**src/rtl/ahb_arb_pkg.sv**
```systemverilog
// ahb_arb_pkg: shared AHB transfer/response encodings, arbiter FSM states and master index width
package ahb_arb_pkg;
    localparam int MIDX_W = 4;
    typedef enum logic [1:0] {IDLE = 2'b00, BUSY = 2'b01, NONSEQ = 2'b10, SEQ = 2'b11} htrans_t;
    typedef enum logic [1:0] {OKAY = 2'b00, ERROR = 2'b01, RETRY = 2'b10, SPLIT = 2'b11} hresp_t;
    typedef enum logic [1:0] {PARK = 2'b00, GRANT = 2'b01, LOCK = 2'b10} arb_state_t;
    function automatic logic beat_active(input logic [1:0] trans);
        return (htrans_t'(trans) == NONSEQ) || (htrans_t'(trans) == SEQ);
    endfunction
endpackage

```
**src/rtl/ahb_rr_pick.sv**
```systemverilog
// ahb_rr_pick: combinational rotating priority encoder
//   i_req    request vector
//   i_ptr    last winner; search starts at i_ptr+1 and wraps at N-1 -> 0
//   o_onehot one-hot winner (zero when no request)
//   o_idx    winner index
//   o_any    at least one request set
module ahb_rr_pick import ahb_arb_pkg::*; #(
    parameter int N = 16
) (
    input  logic [N-1:0]      i_req,
    input  logic [MIDX_W-1:0] i_ptr,
    output logic [N-1:0]      o_onehot,
    output logic [MIDX_W-1:0] o_idx,
    output logic              o_any
);
    logic [MIDX_W:0]   w_sum;
    logic [MIDX_W-1:0] w_j;
    always_comb begin
        o_onehot = '0;
        o_idx    = '0;
        o_any    = 1'b0;
        w_sum    = '0;
        w_j      = '0;
        // k runs 1..N so the previous winner is considered last
        for (int k = 1; k <= N; k++) begin
            w_sum = {1'b0, i_ptr} + (MIDX_W+1)'(k);
            w_j   = (w_sum >= (MIDX_W+1)'(N)) ? MIDX_W'(w_sum - (MIDX_W+1)'(N)) : MIDX_W'(w_sum);
            if (!o_any && i_req[w_j]) begin
                o_any         = 1'b1;
                o_idx         = w_j;
                o_onehot[w_j] = 1'b1;
            end
        end
    end
endmodule

```
**src/rtl/ahb_rr_arbiter.sv**
```systemverilog
// ahb_rr_arbiter: round-robin AHB arbiter with lock, SPLIT masking, tenure cap and parked default master
//   HCLK      bus clock, rising edge
//   HRESET    synchronous active-high reset
//   HBUSREQx  per-master bus request
//   HLOCKx    per-master lock request
//   HSPLIT    per-master un-split strobe from slaves
//   HREADY    transfer complete / arbitration point
//   HTRANS    current transfer type
//   HRESP     current slave response
//   HGRANTx   one-hot grant
//   HMASTER   owner of the current address phase
//   HMASTLOCK current address phase is locked
// Optional: define AHB_RR_ARB_SVA_EN to embed protocol assertions.
module ahb_rr_arbiter import ahb_arb_pkg::*; #(
    parameter int NUM_MASTERS    = 16,
    parameter int DEFAULT_MASTER = 0,
    parameter int MAX_TENURE     = 8
) (
    input  logic                   HCLK,
    input  logic                   HRESET,
    input  logic [NUM_MASTERS-1:0] HBUSREQx,
    input  logic [NUM_MASTERS-1:0] HLOCKx,
    input  logic [NUM_MASTERS-1:0] HSPLIT,
    input  logic                   HREADY,
    input  logic [1:0]             HTRANS,
    input  logic [1:0]             HRESP,
    output logic [NUM_MASTERS-1:0] HGRANTx,
    output logic [MIDX_W-1:0]      HMASTER,
    output logic                   HMASTLOCK
);
    localparam int TEN_W = 8;
    localparam logic [MIDX_W-1:0]      DEF_IDX    = MIDX_W'(DEFAULT_MASTER);
    localparam logic [NUM_MASTERS-1:0] DEF_ONEHOT = NUM_MASTERS'(1) << DEFAULT_MASTER;

    arb_state_t             r_state, w_state_nxt;
    logic [NUM_MASTERS-1:0] r_grant, w_grant_nxt;
    // the round-robin pointer always equals the current owner index
    logic [MIDX_W-1:0]      r_rr_ptr, w_ptr_nxt;
    logic [NUM_MASTERS-1:0] r_split_mask;
    logic [TEN_W-1:0]       r_tenure, w_tenure_nxt;
    logic [MIDX_W-1:0]      r_hmaster;
    logic                   r_hmastlock;

    logic [NUM_MASTERS-1:0] w_elig, w_win_onehot, w_split_set;
    logic [MIDX_W-1:0]      w_win_idx;
    logic                   w_win_any, w_owner_elig, w_others, w_tenure_max, w_lock_req;
    logic                   w_rearb, w_change;

    assign w_elig       = HBUSREQx & ~r_split_mask;
    assign w_owner_elig = w_elig[r_rr_ptr];
    assign w_others     = |(w_elig & ~r_grant);
    assign w_tenure_max = (r_tenure == TEN_W'(MAX_TENURE));
    assign w_lock_req   = HLOCKx[r_rr_ptr] & HBUSREQx[r_rr_ptr];
    // SPLIT is signalled in the first (wait) cycle of the two-cycle response
    assign w_split_set  = (hresp_t'(HRESP) == SPLIT && !HREADY) ? (NUM_MASTERS'(1) << r_hmaster) : '0;

    ahb_rr_pick #(.N(NUM_MASTERS)) u_pick (
        .i_req    (w_elig),
        .i_ptr    (r_rr_ptr),
        .o_onehot (w_win_onehot),
        .o_idx    (w_win_idx),
        .o_any    (w_win_any)
    );

    always_comb begin
        w_state_nxt = r_state;
        w_grant_nxt = r_grant;
        w_ptr_nxt   = r_rr_ptr;
        w_rearb     = 1'b0;
        if (!w_win_any) begin
            w_state_nxt = PARK;
            w_grant_nxt = DEF_ONEHOT;
            w_ptr_nxt   = DEF_IDX;
        end else begin
            case (r_state)
                PARK:    w_rearb = 1'b1;
                // losing eligibility (dropped request or split) outranks lock; lock outranks tenure
                GRANT: begin
                    if (!w_owner_elig)
                        w_rearb = 1'b1;
                    else if (w_lock_req)
                        w_state_nxt = LOCK;
                    else if (w_tenure_max && w_others)
                        w_rearb = 1'b1;
                end
                LOCK:    w_rearb = !w_owner_elig || !HLOCKx[r_rr_ptr];
                default: w_rearb = 1'b1;
            endcase
            if (w_rearb) begin
                w_state_nxt = GRANT;
                w_grant_nxt = w_win_onehot;
                w_ptr_nxt   = w_win_idx;
            end
        end
    end

    assign w_change     = (w_grant_nxt != r_grant);
    assign w_tenure_nxt = w_change ? '0 :
                          (beat_active(HTRANS) && !w_tenure_max) ? r_tenure + 1'b1 : r_tenure;

    always_ff @(posedge HCLK) begin
        if (HRESET) begin
            r_state      <= PARK;
            r_grant      <= DEF_ONEHOT;
            r_rr_ptr     <= DEF_IDX;
            r_split_mask <= '0;
            r_tenure     <= '0;
            r_hmaster    <= DEF_IDX;
            r_hmastlock  <= 1'b0;
        end else begin
            // a new split outranks a simultaneous un-split of the same master
            r_split_mask <= (r_split_mask & ~HSPLIT) | w_split_set;
            if (HREADY) begin
                r_state     <= w_state_nxt;
                r_grant     <= w_grant_nxt;
                r_rr_ptr    <= w_ptr_nxt;
                r_tenure    <= w_tenure_nxt;
                r_hmaster   <= r_rr_ptr;
                r_hmastlock <= HLOCKx[r_rr_ptr];
            end
        end
    end

    assign HGRANTx   = r_grant;
    assign HMASTER   = r_hmaster;
    assign HMASTLOCK = r_hmastlock;

`ifdef AHB_RR_ARB_SVA_EN
    a_onehot: assert property (@(posedge HCLK) $onehot(HGRANTx))
        else $error("grant not one-hot, owner %0d", r_rr_ptr);
    a_stable: assert property (@(posedge HCLK) (!HREADY && !HRESET) |=> $stable(HGRANTx))
        else $error("grant changed during wait state, owner %0d", r_rr_ptr);
    a_split: assert property (@(posedge HCLK) disable iff (HRESET)
        HREADY |=> (r_state == PARK) || ((HGRANTx & r_split_mask) == '0))
        else $error("split master %0d granted", r_rr_ptr);
    for (genvar g = 0; g < NUM_MASTERS; g++) begin : g_live
        a_live: assert property (@(posedge HCLK) disable iff (HRESET || (|HLOCKx) || (|r_split_mask))
            HBUSREQx[g] |-> ##[0:NUM_MASTERS*MAX_TENURE] HGRANTx[g])
            else $error("master %0d not granted in time", g);
    end
`endif
endmodule

```
**config.mk**
```make
export PLATFORM = ihp-sg13g2
export DESIGN_NAME = ahb_rr_arbiter
export DESIGN_NICKNAME = d
export VERILOG_FILES = /design/src/rtl/ahb_arb_pkg.sv /design/src/rtl/ahb_rr_pick.sv /design/src/rtl/ahb_rr_arbiter.sv
export SDC_FILE = /design/constraint.sdc
export NUM_CORES = 1
export LEC_CHECK = 0
export BUFFER_PORTS_ARGS = -buffer_cell sg13g2_buf_4
export CAP_MARGIN = 10
export CELL_PAD_IN_SITES_DETAIL_PLACEMENT = 0
export CELL_PAD_IN_SITES_GLOBAL_PLACEMENT = 1
export CORE_ASPECT_RATIO = 0.9
export CORE_UTILIZATION = 44
export CTS_BUF_LIST = sg13g2_buf_8 sg13g2_buf_16
export CTS_CLUSTER_DIAMETER = 40
export DETAILED_ROUTE_END_ITERATION = 7
export PLACE_DENSITY = 0.86
export SKIP_LAST_GASP = 1
export SLEW_MARGIN = 20
export SYNTH_ARGS = -nofsm -noshare
export SYNTH_HDL_FRONTEND = slang
export SYNTH_SLANG_ARGS = --single-unit
```
**constraint.sdc**
```tcl
create_clock -name HCLK -period 3.2 [get_ports HCLK]
set_input_delay 0.64 -clock HCLK [delete_from_list [all_inputs] [get_ports HCLK]]
set_output_delay 0.64 -clock HCLK [all_outputs]
set_load 0.02 [all_outputs]
```
==> impl_metrics.toml, run 1 <==
[timing]
rsz0062_at_grt = "true"
whs_ns = 0.3112
fin_crit_ns = 3.382
drv_slew = 0
hold_viol_final = 0
skew_ns = 0.005248
fin_crit_sh_pct = 105.7
drv_fanout = 0
tns_ns = -1.260
setup_ws_ns = -0.1816
tightest_slew_ns = 0.4220
max_freq_ghz = 0.2957
slew_headroom_pct = 83.17
setup_viol = 8

[clocking]
clock_latency_ns = 0.18
numClockSinks = 51
cts_root_buf = "buf_8"
clk_pin_slew_ns = 0.03
cts_tree = "built"
cts_max_path_buffers = 2
cts_htree_levels = 3
ctsHoldBuffers = 0
cts_buffers = 9

[worst_setup_path]
worst-r2r-cell-count = 24
cp_max_fo = 8
startpoint_type = "input port"
required_ns = 3.26
worstPathArrival_ns = 3.44
startpoint = "HBUSREQx[8]"
r2r-start = "r_rr_ptr[1]$_SDFFE_PP0P_"
ff2ff_setup_slack_ns = -0.09
end_kind = "flip-flop"
crit_path_end = "r_tenure[5]$_SDFFE_PP0P_"
worstSetupPathType = "in2reg"
r2r-end = "r_tenure[5]$_SDFFE_PP0P_"

[placed_design]
hpwl_um = 46340
numPortBuffers = 74
gp_congestion = 0.6294

[route]
routedWlPerCell_um = 32.10
drc_errors = 0
vias = 12649
wl_metal2_um = 22850
drt-vias-per-instance = 7.142
wl_metal4_um = 7495
wl_metal3_um = 25560
drt_wl_total_um = 56850
ant_nets = 0
first_pass_iters = 5
drtIter0Drc = 1488

[synth]
synth-seq-cells = 51
synthCells = 1248
yosysSeqAreaShare_pct = 16.39
syn_area_um2 = 15250
synth_cell_types = 38
syn_area_per_cell_um2 = 12.22
synth_warnings = 1

[final_layout]
nNetsFinal = 1823
layout-drive-gt1-share_pct = 15.36
area_growth_pct = 32.45
diodes = 0

[min_path]
hold_class = "reg2reg"

[run_status]
status = "finished, violations left"
violations = "setup timing"

[global_route]
grtUsageTotal_pct = 14.64
antenna_found_initial = 0
grt_overflow_total = 0
grt_max_degree = 9
grt_pass1_wl_um = 82480
grt_pass1_vias = 11543

[power]
p_leak_nw = 971.3
comb_power_share_pct = 80.8
pwr-share-seq_pct = 14.1
clockPowerShare_pct = 5.1
power_switching_mw = 3.592
p_int_mw = 3.731
p_per_area_nw_per_um2 = 362.7
swShare_pct = 49.05
ir_drop_uv = 6722

[floorplanning]
io_pins = 76
die_y_um = 211.6
num_rows = 46
die-area_um2 = 48920
core_region_area_um2 = 34050
tap_cells = 0
start_util_pct = 44.77
die_width_um = 231.2

[flow_run]
max-cap-violations = 0
timing repair:
item / in CTS / in global routing
hold endpoints to repair: 0 / 0
endpoints found under the setup margin: 8 / 8
setup buffers: 32 / 34
resized for setup: 24 / 52
pin swaps: 32 / 65
registers in the layout, indices dropped and copies added, names as in the netlist:
signal        cells
HGRANTx          16
HMASTER           4
HMASTLOCK         1
r_rr_ptr          4
r_split_mask     16
r_state           2
r_tenure          8
how the worst min path moves through the flow:
| stage | start | endpoint | slack (ns) | cells past startpoint |
|---|---|---|---|---|
| detailed placement | HMASTLOCK$_SDFFE_PP0P_ | HMASTLOCK$_SDFFE_PP0P_ | 0.31 | 2 |
| CTS | HMASTLOCK$_SDFFE_PP0P_ | HMASTLOCK$_SDFFE_PP0P_ | 0.32 | 2 |
| finish | HMASTLOCK$_SDFFE_PP0P_ | HMASTLOCK$_SDFFE_PP0P_ | 0.31 | 2 |
| global route | HMASTLOCK$_SDFFE_PP0P_ | HMASTLOCK$_SDFFE_PP0P_ | 0.33 | 2 |
| global placement | HMASTLOCK$_SDFFE_PP0P_ | HMASTLOCK$_SDFFE_PP0P_ | 0.30 | 2 |
| floorplan | r_state[1]$_SDFFE_PP0P_ | r_state[1]$_SDFFE_PP0P_ | 0.28 | 2 |
power by group through the flow:
stage | logic, mW | clock network [mW] | registers [mW]
3_3_place_gp | 5.21 | 0 | 1.04
3_5_place_dp | 5.29 | 0 | 1.04
4_1_cts | 5.45 | 0.382 | 1.03
2_1_floorplan | 3.17 | 0 | 1.04
6_report | 5.92 | 0.372 | 1.04
5_1_grt | 6.20 | 0.406 | 1.04
cell usage in the layout, fill, tap and decap left out, drive strengths merged, types with 51 or more instances in the layout:
master  synthesis  layout
o21ai          77      77
a21oi          67      67
inv            48      53
nand2         127     127
a221oi         57      57
tiehi           1      51
buf           147     615
dfrbpq         51      51
nor2          114     114
nand3          84      84
a22oi          97      97
critical path, stage by stage:
cell,delay [ns]
buf_4,0.06
nor2b_2,0.09
buf_8,0.09
mux2_1,0.13
a22oi_1,0.19
and4_2,0.26
buf_8,0.09
and4_2,0.22
buf_1,0.09
nand3_1,0.15
buf_2,0.15
buf_1,0.11
nor3_1,0.12
a22oi_1,0.09
nand4_1,0.07
buf_2,0.09
xnor2_1,0.09
nand4_1,0.19
o21ai_1,0.18
buf_2,0.15
buf_1,0.08
nand3_1,0.06
nand3_1,0.04
Yosys cell counts, drive strengths merged:
| cell | n | area share (%) |
|---|---|---|
| a21o | 26 | 2.2 |
| a21oi | 67 | 4.0 |
| a221oi | 57 | 5.4 |
| a22oi | 97 | 6.9 |
| and2 | 39 | 2.3 |
| and3 | 13 | 1.1 |
| and4 | 20 | 1.9 |
| buf | 147 | 9.9 |
| dfrbpq | 51 | 16 |
| inv | 48 | 1.8 |
| mux2 | 38 | 4.5 |
| mux4 | 32 | 8.0 |
| nand2 | 127 | 6.1 |
| nand2b | 39 | 2.3 |
| nand3 | 84 | 5.0 |
| nand3b | 4 | 0.33 |
| nand4 | 46 | 3.3 |
| nor2 | 114 | 5.5 |
| nor2b | 31 | 1.8 |
| nor3 | 46 | 3.0 |
| nor4 | 20 | 1.7 |
| o21ai | 77 | 4.6 |
| or2 | 7 | 0.42 |
| or3 | 9 | 0.75 |
| or4 | 2 | 0.19 |
| tiehi | 1 | 0.048 |
| xnor2 | 6 | 0.57 |
logic make-up after synthesis:
family	Yosys count	share of synthesized area, %
buffers and inverters	195	11.63
flip-flops	51	16.39
AND/OR/NAND/NOR	601	35.73
XOR/XNOR	6	0.5714
other	1	0.04761
AO/OA/AOI/OAI	324	23.10
multiplexers	70	12.52
layer usage:
layer,vias to the layer above,share of wire [%],GRT usage [%]
Metal1,5662,-,-
Metal2,5734,40,33.38
Metal5,-,1.7,0.4426
Metal3,1173,45,23.97
Metal4,80,13,1.922
area by class of cell:
cell class | count | area [µm²]
Tie cell | 51 | 370.1
Inverter | 48 | 268.5
Multi-Input combinational cell | 1001 | 11110
Sequential cell | 51 | 2500
Clock buffer | 9 | 212.3
Timing Repair Buffer | 606 | 5703
Fill cell | 1989 | 13860
Clock inverter | 5 | 27.22
stage by stage:
stage | utilization (%) | cells | worst slack (ns) | instance area (µm²) | power (mW)
finish | 59.30 | 1771 | -0.1816 | 20190 | 7.324
global route | 59.30 | 1771 | -0.3120 | 20190 | 7.645
CTS | 57.78 | 1741 | -0.07242 | 19680 | 6.866
detailed placement | 56.16 | 1697 | -0.3883 | 19130 | 6.328
global placement | 56.16 | 1697 | -0.2931 | 19130 | 6.255
floorplan | - | 1298 | 0.1224 | 15610 | 4.205
No activity file was read; power rests on OpenSTA's default activity.
==> run 2: changes to the inputs <==
SETUP_SLACK_MARGIN = 0.05   (was default)
==> impl_metrics.toml, run 2 (synthesis gave the netlist of run 1 again) <==
[run_status]
status = "finished, violations left"
violations = "setup timing"

[worst_setup_path]
crit_path_end = "r_tenure[5]$_SDFFE_PP0P_"
required_ns = 3.26
worst-r2r-cell-count = 20
worstSetupPathType = "in2reg"
startpoint = "HBUSREQx[10]"
end_kind = "flip-flop"
ff2ff_setup_slack_ns = -0.08
worstPathArrival_ns = 3.42
r2r-end = "r_tenure[5]$_SDFFE_PP0P_"
cp_max_fo = 8
r2r-start = "r_rr_ptr[1]$_SDFFE_PP0P_"
startpoint_type = "input port"

[clocking]
numClockSinks = 51
cts_tree = "built"
cts_buffers = 9
clk_pin_slew_ns = 0.03
cts_htree_levels = 3
clock_latency_ns = 0.18
cts_root_buf = "buf_8"
cts_max_path_buffers = 2

[global_route]
grt_use_metal3_pct = 24.26
grtUsageTotal_pct = 14.80
grt_pass1_wl_um = 83480
antenna_found_initial = 0
gr-usage-metal4_pct = 1.913
grt_overflow_total = 0
busiest_layer = "Metal2"
gr-usage-metal2_pct = 33.88
grt_max_degree = 9
grt_pass1_vias = 11668

[route]
routedWlPerCell_um = 32.01
drt_wl_total_um = 56790
drt-vias-per-instance = 7.105
ant_nets = 0
drc_errors = 0
vias = 12604
drtIter0Drc = 1467
first_pass_iters = 5

[power]
clockPowerShare_pct = 5.1
comb_power_share_pct = 80.8
swShare_pct = 48.98
p_int_mw = 3.744
power_switching_mw = 3.595
pwr-share-seq_pct = 14.1
ir_drop_uv = 7946
p_leak_nw = 970.9
p_per_area_nw_per_um2 = 362.5

[floorplanning]
tap_cells = 0
num_rows = 46
io_pins = 76
die_y_um = 211.6
die-area_um2 = 48920
die_width_um = 231.2
core_region_area_um2 = 34050
start_util_pct = 44.77

[timing]
setup_ws_ns = -0.1619
hold_viol_final = 0
max_freq_ghz = 0.2975
setup_viol = 8
tns_ns = -1.035
fin_crit_sh_pct = 105.1
slew_headroom_pct = 82.93
tightest_slew_ns = 0.4281
drv_fanout = 0
skew_ns = 0.004962
drv_slew = 0
rsz0062_at_grt = "true"
fin_crit_ns = 3.362

[placed_design]
gp_congestion = 0.6294
place_inst = 1697
hpwl_um = 46340
numPortBuffers = 74

[final_layout]
layout-drive-gt1-share_pct = 14.77
stdcell_count = 1774
final_common_cell = "buf_1"
final_cell_mix = "buf_1, nand2_1, nor2_1, a22oi_1"
area_growth_pct = 32.81
diodes = 0
nNetsFinal = 1826

[flow_run]
max-cap-violations = 0

[min_path]
min_path_cells = 2
hold_class = "reg2reg"
## run 2: changes by cell type in the layout (fill, tap and decap cells not counted), sizes merged
cell / before / now
buf: 615 / 618
## run 2: worst max-delay path, stage by stage
cell and delay, ns:
buf_16 0.06, nor2b_2 0.08, buf_8 0.09, buf_8 0.07, mux2_2 0.19, mux2_1 0.14, a221oi_1 0.23, buf_8 0.14
buf_8 0.07, a21oi_2 0.10, a221oi_1 0.18, o21ai_1 0.08, a221oi_1 0.36, nand3_1 0.16, a22oi_1 0.10, nand4_1 0.19
o21ai_1 0.19, buf_2 0.16, buf_1 0.08, nand3_1 0.06, nand3_1 0.04
## run 2: layout make-up
cell class | instances | area [µm²]
repair buffers | 609 | 5773
fillers | 1974 | 13800
multi-input cells | 1001 | 11100
clock inverters | 5 | 27.22
tie cells | 51 | 370.1
inverters | 48 | 268.5
flip-flops and latches | 51 | 2500
clock buffers | 9 | 212.3
## run 2: per-stage QoR
stage	power, mW	cell area, µm²	setup slack [ns]	hold slack [ns]	util, %
after floorplan	4.205	15610	0.1224	0.2836	-
after global placement	6.255	19130	-0.2931	0.3009	56.16
after detailed placement	6.328	19130	-0.3883	0.3079	56.16
after CTS	6.971	19990	-0.03723	0.3165	58.69
after global routing	7.655	20250	-0.2540	0.3288	59.46
final	7.340	20250	-0.1619	0.3116	59.46
## run 2: worst min path at each step
stage / endpoint / start / slack, ns
2_1_floorplan: r_state[1]$_SDFFE_PP0P_ / r_state[1]$_SDFFE_PP0P_ / 0.28
3_3_place_gp: HMASTLOCK$_SDFFE_PP0P_ / HMASTLOCK$_SDFFE_PP0P_ / 0.30
3_5_place_dp: HMASTLOCK$_SDFFE_PP0P_ / HMASTLOCK$_SDFFE_PP0P_ / 0.31
4_1_cts: HMASTLOCK$_SDFFE_PP0P_ / HMASTLOCK$_SDFFE_PP0P_ / 0.32
5_1_grt: HMASTLOCK$_SDFFE_PP0P_ / HMASTLOCK$_SDFFE_PP0P_ / 0.33
6_report: HMASTLOCK$_SDFFE_PP0P_ / HMASTLOCK$_SDFFE_PP0P_ / 0.31
## run 2: power by group through the flow
stage,Sequential (mW),Combinational [mW],Clock [mW]
2_1_floorplan,1.04,3.17,0
3_3_place_gp,1.04,5.21,0
3_5_place_dp,1.04,5.29,0
4_1_cts,1.03,5.55,0.382
5_1_grt,1.04,6.21,0.406
6_report,1.04,5.93,0.375
## run 2: repair_timing
| item | in CTS | in global routing |
|---|---|---|
| pin swaps | 56 | 33 |
| hold buffers | 0 | 0 |
| setup endpoints to repair | 8 | 8 |
| setup buffers | 48 | 16 |
| endpoints found under the hold margin | 0 | 0 |
| resized for setup | 48 | 23 |
## run 2: per-layer routing
metal | wire length, µm | up-vias
Metal4 | 7674 | 86
Metal3 | 25490 | 1213
Metal2 | 22660 | 5637
Metal1 | - | 5668
Metal5 | 968 | -
==> run 3: changes to the inputs <==
RECOVER_POWER = 100   (was default)
==> impl_metrics.toml, run 3 (synthesis gave the netlist of run 1 again) <==
[run_status]
status = "finished, violations left"
violations = "setup timing"

[timing]
setup_ws_ns = -0.1756
slew_headroom_pct = 82.11
drv_slew = 0
skew_ns = 0.004959
setup_viol = 8
fin_crit_ns = 3.376
max_freq_ghz = 0.2962
whs_ns = 0.3078
drv_fanout = 0
tightest_slew_ns = 0.4486
fin_crit_sh_pct = 105.5
hold_viol_final = 0
rsz0062_at_grt = "true"

[worst_setup_path]
cp_max_fo = 8
r2r-start = "r_rr_ptr[1]$_SDFFE_PP0P_"
required_ns = 3.26
ff2ff_setup_slack_ns = -0.07
startpoint = "HBUSREQx[10]"
worstSetupPathType = "in2reg"
startpoint_type = "input port"
worstPathArrival_ns = 3.43
r2r-end = "r_tenure[5]$_SDFFE_PP0P_"
end_kind = "flip-flop"
worst-r2r-cell-count = 20

[route]
drt-vias-per-instance = 7.140
drtIter0Drc = 1379
ant_nets = 0
first_pass_iters = 5
routedWlPerCell_um = 32.05
drt_wl_total_um = 56850
wl_metal4_um = 7895
wl_metal3_um = 25320
vias = 12667
wl_metal2_um = 22490
drc_errors = 0

[clocking]
cts_htree_levels = 3
cts_root_buf = "buf_8"
cts_max_path_buffers = 2
numClockSinks = 51
ctsHoldBuffers = 0
clock_latency_ns = 0.18
clk_pin_slew_ns = 0.03
cts_tree = "built"
cts_buffers = 9

[placed_design]
place_area_um2 = 19130
gp_congestion = 0.6294
numPortBuffers = 74
place_ws_ns = -0.3883
hpwl_um = 46340

[power]
p_per_area_nw_per_um2 = 362.8
p_leak_nw = 974.3
ir_drop_uv = 7877
p_total_mw = 7.289

[floorplanning]
core_region_area_um2 = 34050
io_pins = 76
die_y_um = 211.6
tap_cells = 0
start_util_pct = 44.77
num_rows = 46
die-area_um2 = 48920
die_width_um = 231.2

[final_layout]
num-fill-cells = 1990
finalInstanceArea_um2 = 20090
area_growth_pct = 31.76
multi_input_area_um2 = 11100
layout-drive-gt1-share_pct = 13.47
final_common_cell = "buf_1"
regArea_um2 = 2500
final_cell_mix = "buf_1, nand2_1, nor2_1, a22oi_1"
diodes = 0
nNetsFinal = 1826

[global_route]
grt_overflow_total = 0
antenna_found_initial = 0
grt_max_degree = 9
grt_pass1_vias = 11668
grt_pass1_wl_um = 83480
grtUsageTotal_pct = 14.80

[min_path]
hold_class = "reg2reg"
worst_hold_path.endpoint = "HMASTLOCK$_SDFFE_PP0P_"
hold_start = "HMASTLOCK$_SDFFE_PP0P_"
min_path_cells = 2

[flow_run]
max-cap-violations = 0
[run 3: cell count changes in the layout (fill, tap and decap cells not counted), sizes merged]
| cell | before | now |
|---|---|---|
| buf | 618 | 617 |
| dlygate4sd2 | 0 | 1 |
[run 3: worst max-delay path, stage by stage]
cell	delay [ns]
buf_16	0.06
nor2b_2	0.08
buf_8	0.09
buf_8	0.07
mux2_2	0.19
mux2_1	0.14
a221oi_1	0.22
buf_8	0.15
buf_8	0.07
a21oi_2	0.10
a221oi_1	0.18
o21ai_1	0.08
a221oi_1	0.37
nand3_1	0.16
a22oi_1	0.10
nand4_1	0.20
o21ai_1	0.19
buf_2	0.16
buf_1	0.08
nand3_1	0.06
nand3_1	0.04
[run 3: final cells by class]
type | instances | area share [%]
clock buffer | 9 | 1.057
clock inverter | 5 | 0.1355
inverter | 48 | 1.337
multi-input combinational | 1001 | 55.24
sequential | 51 | 12.45
tie | 51 | 1.842
timing repair buffer | 609 | 27.94
[run 3: worst max-delay path by stage]
stage / slack (ns) / to / depth (start not counted)
finish: -0.18 / r_tenure[5]$_SDFFE_PP0P_ / 21
floorplan: 0.12 / r_tenure[5]$_SDFFE_PP0P_ / 20
global placement: -0.29 / r_tenure[4]$_SDFFE_PP0P_ / 19
detailed placement: -0.39 / r_tenure[4]$_SDFFE_PP0P_ / 19
global route: -0.25 / r_tenure[4]$_SDFFE_PP0P_ / 21
CTS: -0.04 / r_tenure[5]$_SDFFE_PP0P_ / 21
[run 3: per-stage QoR]
step / TNS [ns] / util (%) / instances
finish: -1.120 / 58.99 / 1774
global route: -1.819 / 58.99 / 1774
CTS: -0.09644 / 58.69 / 1759
detailed placement: -2.766 / 56.16 / 1697
global placement: -2.223 / 56.16 / 1697
floorplan: 0 / - / 1298
[run 3: power by group]
part           internal [mW]  switching (mW)  total [mW]
Combinational           2.53            3.35        5.88
Sequential             0.970          0.0629        1.03
Clock                  0.212           0.161       0.373
[run 3: timing repair]
item                       4_1_cts  5_1_grt
pin swaps                       56       33
setup endpoints to repair        8        8
setup buffers                   48       16
gates resized for setup         48       23
cloned                           0        0
[run 3: routing by layer]
layer | track usage (%) | up-vias | part of all wire (%)
Metal3 | 24.26 | 1231 | 45
Metal1 | - | 5670 | -
Metal2 | 33.88 | 5664 | 40
Metal4 | 1.913 | 102 | 14
Metal5 | 0.3232 | - | 2.0
